--- config.mk ---
export PLATFORM = ihp-sg13g2
export DESIGN_NAME = error_stats_accum
export DESIGN_NICKNAME = d
export VERILOG_FILES = /design/src/rtl/approx_pkg.sv /design/src/rtl/err_dist.sv /design/src/rtl/error_stats_accum.sv
export SDC_FILE = /design/constraint.sdc
export NUM_CORES = 1
export LEC_CHECK = 0
export ABC_AREA = 1
export CORE_MARGIN = 24
export CORE_UTILIZATION = 48
export DETAILED_ROUTE_END_ITERATION = 10
export DONT_BUFFER_PORTS = 1
export PLACE_DENSITY = 0.71
export RECOVER_POWER = 25
export SETUP_SLACK_MARGIN = 0.05
export SYNTH_ARGS = -nofsm -noshare
export SYNTH_HDL_FRONTEND = slang
export SYNTH_HIERARCHICAL = 1
export SYNTH_SLANG_ARGS = --single-unit
--- constraint.sdc ---
create_clock -name clk -period 5.9 [get_ports clk]
set_clock_uncertainty 0.1 [all_clocks]
set_input_delay 0.59 -clock clk [delete_from_list [all_inputs] [get_ports clk]]
set_output_delay 0.59 -clock clk [all_outputs]
set_load 0.03 [all_outputs]
--- src/rtl/approx_pkg.sv ---
// Shared constants and FSM state type for the approximate-multiplier metric blocks.
package approx_pkg;

    localparam int P_W_DEF   = 4;
    localparam int CNT_W_DEF = 8;

    typedef enum logic [1:0] {
        ST_IDLE = 2'd0,
        ST_RUN  = 2'd1,
        ST_DONE = 2'd2
    } state_e;

endpackage

--- src/rtl/err_dist.sv ---
// Combinational unsigned error distance |a - b|, shared by the metric blocks.
module err_dist #(
    parameter int W = 4
) (
    input  logic [W-1:0] a,
    input  logic [W-1:0] b,
    output logic [W-1:0] d
);

    // Subtract the smaller operand from the larger so the result never wraps.
    always_comb begin
        if (a >= b) begin
            d = a - b;
        end else begin
            d = b - a;
        end
    end

endmodule

--- src/rtl/error_stats_accum.sv ---
// Accumulates error statistics (error count, summed and maximum error distance)
// over a run of exact/approximate product pairs of a programmable length.
module error_stats_accum
    import approx_pkg::*;
#(
    parameter int P_W   = P_W_DEF,
    parameter int CNT_W = CNT_W_DEF
) (
    input  logic                 clk,
    input  logic                 rst_n,
    input  logic                 start,
    input  logic [CNT_W-1:0]     n_samples,
    input  logic                 s_valid,
    output logic                 s_ready,
    input  logic [P_W-1:0]       s_ex,
    input  logic [P_W-1:0]       s_ap,
    output logic                 busy,
    output logic                 done,
    output logic [CNT_W-1:0]     err_cnt,
    output logic [P_W+CNT_W-1:0] sum_ed,
    output logic [P_W-1:0]       max_ed,
    output logic [CNT_W-1:0]     smp_cnt
);

    localparam int SUM_W = P_W + CNT_W;

    state_e             state_r,   state_nxt_s;
    logic [CNT_W-1:0]   n_lat_r,   n_lat_nxt_s;
    logic [CNT_W-1:0]   err_cnt_r, err_cnt_nxt_s;
    logic [SUM_W-1:0]   sum_ed_r,  sum_ed_nxt_s;
    logic [P_W-1:0]     max_ed_r,  max_ed_nxt_s;
    logic [CNT_W-1:0]   smp_cnt_r, smp_cnt_nxt_s;
    logic [CNT_W-1:0]   smp_inc_s;
    logic [P_W-1:0]     ed_s;
    logic               accept_s;

    err_dist #(.W(P_W)) u_err_dist (
        .a (s_ex),
        .b (s_ap),
        .d (ed_s)
    );

    assign accept_s  = s_valid && (state_r == ST_RUN);
    assign smp_inc_s = smp_cnt_r + {{(CNT_W-1){1'b0}}, 1'b1};

    // Next-state and next-statistics computation for the run controller.
    always_comb begin
        state_nxt_s   = state_r;
        n_lat_nxt_s   = n_lat_r;
        err_cnt_nxt_s = err_cnt_r;
        sum_ed_nxt_s  = sum_ed_r;
        max_ed_nxt_s  = max_ed_r;
        smp_cnt_nxt_s = smp_cnt_r;
        case (state_r)
            ST_IDLE, ST_DONE: begin
                if (start) begin
                    err_cnt_nxt_s = {CNT_W{1'b0}};
                    sum_ed_nxt_s  = {SUM_W{1'b0}};
                    max_ed_nxt_s  = {P_W{1'b0}};
                    smp_cnt_nxt_s = {CNT_W{1'b0}};
                    n_lat_nxt_s   = n_samples;
                    if (n_samples == {CNT_W{1'b0}}) begin
                        state_nxt_s = ST_DONE;
                    end else begin
                        state_nxt_s = ST_RUN;
                    end
                end else begin
                    state_nxt_s = state_r;
                end
            end
            ST_RUN: begin
                // start is deliberately not looked at here: a run cannot be restarted.
                if (accept_s) begin
                    sum_ed_nxt_s  = sum_ed_r + {{CNT_W{1'b0}}, ed_s};
                    max_ed_nxt_s  = (ed_s > max_ed_r) ? ed_s : max_ed_r;
                    err_cnt_nxt_s = (ed_s != {P_W{1'b0}}) ?
                                    (err_cnt_r + {{(CNT_W-1){1'b0}}, 1'b1}) : err_cnt_r;
                    smp_cnt_nxt_s = smp_inc_s;
                    if (smp_inc_s == n_lat_r) begin
                        state_nxt_s = ST_DONE;
                    end else begin
                        state_nxt_s = ST_RUN;
                    end
                end else begin
                    state_nxt_s = ST_RUN;
                end
            end
            default: begin
                state_nxt_s = ST_IDLE;
            end
        endcase
    end

    // State and result registers; reset aborts any run and clears all results.
    always_ff @(posedge clk or negedge rst_n) begin
        if (!rst_n) begin
            state_r   <= ST_IDLE;
            n_lat_r   <= {CNT_W{1'b0}};
            err_cnt_r <= {CNT_W{1'b0}};
            sum_ed_r  <= {SUM_W{1'b0}};
            max_ed_r  <= {P_W{1'b0}};
            smp_cnt_r <= {CNT_W{1'b0}};
        end else begin
            state_r   <= state_nxt_s;
            n_lat_r   <= n_lat_nxt_s;
            err_cnt_r <= err_cnt_nxt_s;
            sum_ed_r  <= sum_ed_nxt_s;
            max_ed_r  <= max_ed_nxt_s;
            smp_cnt_r <= smp_cnt_nxt_s;
        end
    end

    assign busy    = (state_r == ST_RUN);
    assign done    = (state_r == ST_DONE);
    assign s_ready = (state_r == ST_RUN);
    assign err_cnt = err_cnt_r;
    assign sum_ed  = sum_ed_r;
    assign max_ed  = max_ed_r;
    assign smp_cnt = smp_cnt_r;

endmodule

==> results of run 1 <==
## cells by family (layout without fill, tap and decap cells)
logic type,Yosys count,in the layout,synth area share
XOR/XNOR,17,17,0.0589
multiplexers,7,7,0.0303
buffers and inverters,42,57,0.0623
AO/OA/AOI/OAI,35,35,0.0783
AND/OR/NAND/NOR,134,134,0.280
flip-flops,42,42,0.491
## cell type report
class,instances,area [um2],area share
timing repair buffer,5,36.3,0.00833
multi-input combinational,193,1870,0.430
clock buffer,9,131,0.0300
inverter,37,225,0.0516
sequential,42,2060,0.472
clock inverter,6,32.7,0.00750
## power by group through the flow
stage	combinational, mW	clock, mW	sequential (mW)
after floorplan	0.179	0	0.633
after global placement	0.204	0	0.664
after detailed placement	0.209	0	0.665
after CTS	0.210	0.131	0.661
after global routing	0.235	0.143	0.670
final	0.209	0.126	0.654
## metrics by stage
stage               instances  setup WS (ns)
floorplan                 277           3.50
global placement          277           3.34
detailed placement        277           3.30
CTS                       292           3.53
global route              292           3.24
finish                    292           3.52
## final timing paths
| kind | slack (ns) | from | cells past startpoint | end |
|---|---|---|---|---|
| worst max-delay path | 3.52 | s_ap[1] | 19 | sum_ed[10] |
| worst min-delay path | 0.23 | n_lat_r[6] | 1 | n_lat_r[6] |
| worst max register to register | 4.00 | state_r[0] | 16 | err_cnt[7] |
| worst min register to register | 0.23 | n_lat_r[6] | 1 | n_lat_r[6] |
| max in group asynchronous | 5.30 | rst_n | 0 | max_ed[1] |
| min in group asynchronous | 0.36 | rst_n | 0 | sum_ed[11] |
## registers in the layout (all words and copies together), names as in the netlist
| register | cells |
|---|---|
| state_r | 2 |
| err_cnt | 8 |
| n_lat_r | 8 |
| sum_ed | 12 |
| max_ed | 4 |
| smp_cnt | 8 |
## layout by cell type (no fill, tap or decap), types with 2 or more instances in the layout
cell type / n
dfrbpq_1: 42
xor2_1: 9
nor2_2: 5
nand4_1: 4
o21ai_1: 19
mux2_1: 7
buf_4: 9
nand2b_1: 2
nand3_1: 16
nand2_2: 12
nor2_1: 27
nor2b_1: 10
nor3_1: 14
xnor2_1: 8
inv_4: 3
nor4_1: 3
a22oi_1: 2
inv_1: 36
a21oi_1: 12
buf_1: 5
inv_2: 4
nand2_1: 36
a21o_1: 2
## synth_stat cells, types with 5 or more instances
master and number:
a21oi_1 12, buf_1 5, dfrbpq_1 42, inv_1 30, mux2_1 7, nand2_1 36, nand2_2 12, nand3_1 16
nor2_1 27, nor2_2 5, nor2b_1 10, nor3_1 14, o21ai_1 19, xnor2_1 8, xor2_1 9
## per-layer routing
layer	vias up	GRT usage	wire length [um]
Metal4	0	0	87
Metal1	950	-	-
Metal5	-	0	0
Metal2	767	0.132	4020
Metal3	24	0.0857	3330
==> impl_metrics.toml, run 1 <==
[final_layout]
antenna_cells = 0
fill_cells = 503
layout-drive-gt1-share = 0.123
fin_nets = 308
areaGrowthSynthToFinish_pct = 3.89
final_core_util = 0.516
final_area_um2 = 4360

[global_routing]
antenna_found_initial = 0
grt_pass1_vias = 1740
grt_use_total = 0.0532
overflow = 0
grt_pass1_wl_um = 11600
grt_start_max_net_pins = 43

[setup_path]
cpMostUsedCell = "nand2_2"
worstPathMaxFanout = 6
crit_buf_inv = 2
slowest_delay_ns = 0.25
crit_family = "simple AND/OR/NAND/NOR gates"
cp.required_ns = 5.91
cp_cell_sequence = "inv_1 -> nand2_1 -> nand3_1 -> nand2_2 -> nand2_2 -> nand2_1 -> nand3_1 -> nor2b_1 -> xor2_1 -> nand2_2 -> nand2_2 -> nand2_2 -> nand2_2 -> nand4_1 -> nor4_2 -> inv_1 -> nor2b_2 -> nor2_1 -> nor2_2"
end_kind = "register"
crit_path_top_delay_cell = "nor2b_1"
crit_arrival_ns = 2.39
critical_path_class = "input port to register"
critPathLaunchType = "input port"

[synth]
yosys.area.top_type_share = 0.491
syn-num-nets = 297
synthFlopType = "dfrbpq_1"
synth_area_leaders = "dfrbpq_1 (49%), nand2_1 (6.2%), nor2_1 (4.7%), o21ai_1 (4.1%), inv_1 (3.9%)"
yosysTopAreaCell = "dfrbpq_1"
ys_types = 27
synth_seq_area_share = 0.491
netlist_instances = 277
ys_warn_count = 4
synth_area_um2 = 4190
ys_seq_elements = 42
syn_area_per_cell_um2 = 15.1

[placed_design]
dpl.hpwl_um = 5810
gp_congestion = 0.502
dpl_cell_area_um2 = 4190
numPortBuffers = 0

[sta]
finalSetupViolCount = 0
tightest_slew_ns = 0.335
whs_ns = 0.232
hold_viol = 0
fmax_mhz = 420
drv_fanout = 0
drv_slew = 0
relSlewSlack = 0.867
period_minus_slack_ns = 2.38
rsz0062_at_grt = "false"
finalCritPeriodShare = 0.404
setup_tns_ns = 0

[floorplan]
nWellTaps = 0
io_pins = 55
die-area_um2 = 20000
initial_utilization = 0.496
die_x_um = 141
die_y_um = 141
num_rows = 24
core_area_um2 = 8450

[run]
max_cap_viol_count = 0

[cts]
htree_num_levels = 3
clockRootBuffer = "buf_4"
cts_buffer_depth = 2
cts_tree = "done"
post-cts-setup-buffer-count = 0
clk_latency_ns = 0.23
cts-buffers-inserted = 9
cts-hold-fix-buffers = 0
clk_transition_reported_paths_ns = 0.04
cts_resized = 0
cts.sinks = 42

[pwr]
p_int_mw = 0.675
p_switching_mw = 0.315
p_clk_frac = 0.127
ir_worst_vdd_mv = 1.27
switching_share = 0.318
p_total_mw = 0.990
pwr-share-seq = 0.661
comb_power_share = 0.212
p_leak_nw = 271
power_density_nw_per_um2 = 227

[worst_hold_path]
hp-class = "register to register"

[detailed_routing]
wl_per_cell_um = 25.5
drc = 0
dr.first_iter.drc_count = 116
first_pass_iters = 4
vias_per_cell = 5.96
vias = 1741
drt-total-wl_um = 7440
antenna_left = 0

[outcome]
status = "completed"
Power figures use the tool's default switching activity.
==> run 2, diff against run 1 <==
ABC_AREA = 0   (was 1)
PLACE_DENSITY = 0.73   (was 0.71)
clock period = 2.1 ns   (was 5.9 ns; I/O delays follow)
==> run 2 against run 1 <==
Clock-buffer cell count unchanged. Power rose to 3.1 times the previous value. Setup slack worse by 3.3 ns. Clock power grew to 2.8 times the previous value. Synthesized cell count grew 24%. Sequential power grew to 2.8 times the previous value. Combinational power grew to 4.3 times the previous value. Utilization up 3.0 points. Routed wire length grew 48%. Sequential cell count stayed put. Design area is 28% higher. Cell count is 32% higher. Critical path type unchanged.
==> impl_metrics.toml, run 2 <==
[synth]
ys_types = 36
synth_area_leaders = "dfrbpq_1 (40%), mux2_1 (6.3%), o21ai_1 (4.7%), nor2_1 (3.9%), nand2_1 (3.8%)"
synth_comb_area_leader = "simple AND/OR/NAND/NOR gates"
yosys.area.top_type_share = 0.395
synthFlopType = "dfrbpq_1"
yosys.area_share.simple = 0.300
synth_area_um2 = 5210
synth-compound-area-share = 0.123
synth_seq_area_share = 0.395
synth.most_common_cell = "dfrbpq_1"
synth_mux_area_frac = 0.0666
synth_xor_area_frac = 0.0530
synthTopCellsByCount = "dfrbpq_1 (42), nor2_1 (28), nand2_1 (27), o21ai_1 (27)"
netlist_instances = 344
syn_area_per_cell_um2 = 15.1
yosysTopAreaCell = "dfrbpq_1"
syn-num-nets = 364
ys_warn_count = 4
ys_seq_elements = 42

[floorplan]
core_area_um2 = 10200
initial_utilization = 0.511
nWellTaps = 0
num_rows = 26
io_pins = 55
die-area_um2 = 23200
die_x_um = 152
die_y_um = 152

[pwr]
p_switching_mw = 1.03
switching_share = 0.337
p_int_mw = 2.03
comb_power_share = 0.293
pwr-share-seq = 0.590
p_total_mw = 3.06
p_clk_frac = 0.117
p_leak_nw = 316
power_density_nw_per_um2 = 550
ir_worst_vdd_mv = 5.91

[global_routing]
grt_pass1_vias = 2444
overflow = 0
grt_start_max_net_pins = 24
grt_use_total = 0.0633
grt_pass1_wl_um = 16700
antenna_found_initial = 0

[cts]
cts.sinks = 42
cts-buffers-inserted = 9
clockRootBuffer = "buf_4"
cts_buffer_depth = 2
clk_latency_ns = 0.23
cts_resized = 0
cts_tree = "done"
clk_transition_reported_paths_ns = 0.05
htree_num_levels = 3

[final_layout]
fill_cells = 567
layout_commonest_cell = "dfrbpq_1"
fin_nets = 401
multi_input_area_um2 = 2820
largest_reg_flops = 12
antenna_cells = 0
final_cell_mix = "dfrbpq_1 (42), buf_1 (29), nor2_1 (28)"
seq_area_um2 = 2060
layout-drive-gt1-share = 0.0494
areaGrowthSynthToFinish_pct = 6.76

[setup_path]
critPathLaunchType = "input port"
crit_path_top_delay_cell = "a221oi_1"
worstPathMaxFanout = 6
cp.required_ns = 2.11
critical_path_class = "input port to register"
cpMostUsedCell = "and3_2"
slowest_delay_ns = 0.34
cp_cell_sequence = "nor2b_2 -> o21ai_1 -> and3_1 -> nand3b_1 -> a221oi_1 -> buf_1 -> nand2_1 -> and3_2 -> and3_2 -> or4_1 -> mux2_1"
end_kind = "register"
crit_arrival_ns = 1.86
crit_family = "simple AND/OR/NAND/NOR gates"
crit_buf_inv = 1

[placed_design]
gp_congestion = 0.516
numPortBuffers = 0
dpl.hpwl_um = 8100

[detailed_routing]
drt-total-wl_um = 11000
vias_per_cell = 6.62
dr.first_iter.drc_count = 219
drc = 0
antenna_left = 0
wl_per_cell_um = 28.6
first_pass_iters = 4
vias = 2547

[sta]
drv_slew = 0
setup_tns_ns = 0
finalSetupViolCount = 0
fmax_mhz = 542
hold_viol = 0
finalCritPeriodShare = 0.878
period_minus_slack_ns = 1.84
tightest_slew_ns = 0.389
relSlewSlack = 0.845
drv_fanout = 0
rsz0062_at_grt = "false"

[worst_hold_path]
hp-class = "input port to register"

[run]
max_cap_viol_count = 0

[outcome]
status = "completed"
-- run 2: changes by cell type in the layout (fill, tap and decap cells not counted), sizes merged, moves of 5 or more --
cell | previous run | this run
a21o | 2 | 7
a21oi | 12 | 19
a221oi | 0 | 5
and2 | 1 | 10
buf | 14 | 38
dlygate4sd3 | 0 | 13
inv | 43 | 23
mux2 | 7 | 19
nand2 | 48 | 27
nand2b | 2 | 14
nand3b | 0 | 5
nand4 | 4 | 17
nor2b | 11 | 17
o21ai | 19 | 27
-- run 2: repair_timing --
action                                  in CTS  in global routing
hold endpoints to repair                     6                  5
setup buffers                                0                  0
endpoints found under the setup margin       0                  0
hold buffers                                 8                  5
-- run 2: kinds of logic (layout without fill, tap and decap cells) --
family / Yosys count / after routing
multiplexers: 19 / 19
XOR/XNOR: 19 / 19
AO/OA/AOI/OAI: 63 / 63
flip-flops: 42 / 42
buffers and inverters: 33 / 74
AND/OR/NAND/NOR: 168 / 168
-- run 2: final cells by class --
cell class                 instances  share of cell area
clock buffer                       9              0.0235
inverter                          17              0.0166
sequential                        42               0.370
timing repair buffer              42              0.0760
clock inverter                     6             0.00587
multi-input combinational        269               0.508
-- run 2: power by group through the flow --
stage | logic, mW | registers (mW) | clock network, mW
after global routing | 1.00 | 1.85 | 0.398
after detailed placement | 0.866 | 1.83 | 0
after global placement | 0.833 | 1.82 | 0
final | 0.896 | 1.81 | 0.357
after floorplan | 0.719 | 1.77 | 0
after CTS | 0.889 | 1.82 | 0.363
-- run 2: final timing paths --
| kind | startpoint | endpoint | slack (ns) | depth (start not counted) |
|---|---|---|---|---|
| setup / recovery | s_ap[0] | sum_ed[8] | 0.26 | 11 |
| hold / removal | start | state_r[1] | 0.09 | 3 |
| setup reg to reg | smp_cnt[2] | state_r[1] | 0.40 | 6 |
| hold reg to reg | smp_cnt[0] | smp_cnt[0] | 0.24 | 2 |
| max in group asynchronous | rst_n | err_cnt[4] | 0.83 | 4 |
| min in group asynchronous | rst_n | smp_cnt[7] | 0.40 | 1 |
-- run 2: per-stage QoR --
stage	std cells	worst slack (ns)	hold WS [ns]	cell area (um2)	utilization
finish	385	0.255	0.0893	5560	0.546
global route	385	0.174	0.0634	5560	0.546
floorplan	344	0.319	0.205	5210	-
CTS	376	0.292	0.00141	5450	0.535
detailed placement	353	0.0562	0.213	5150	0.506
global placement	353	0.146	0.212	5150	0.506
-- run 2: layer usage --
layer,part of all wire,track usage,vias to the layer above,wire length [um]
Metal1,-,-,1321,-
Metal2,0.52,0.157,1161,5770
Metal3,0.44,0.102,62,4890
Metal4,0.026,0,3,288
Metal5,0.0045,0,-,50
-- run 2: worst register-to-register path, delay by kind of cell, from the launching register on --
kind | cells | stage delay (ns)
AND/OR/NAND/NOR | 3 | 0.70
flip-flops | 1 | 0.36
buffers and inverters | 1 | 0.19
XOR/XNOR | 1 | 0.12
AO/OA/AOI/OAI | 1 | 0.11
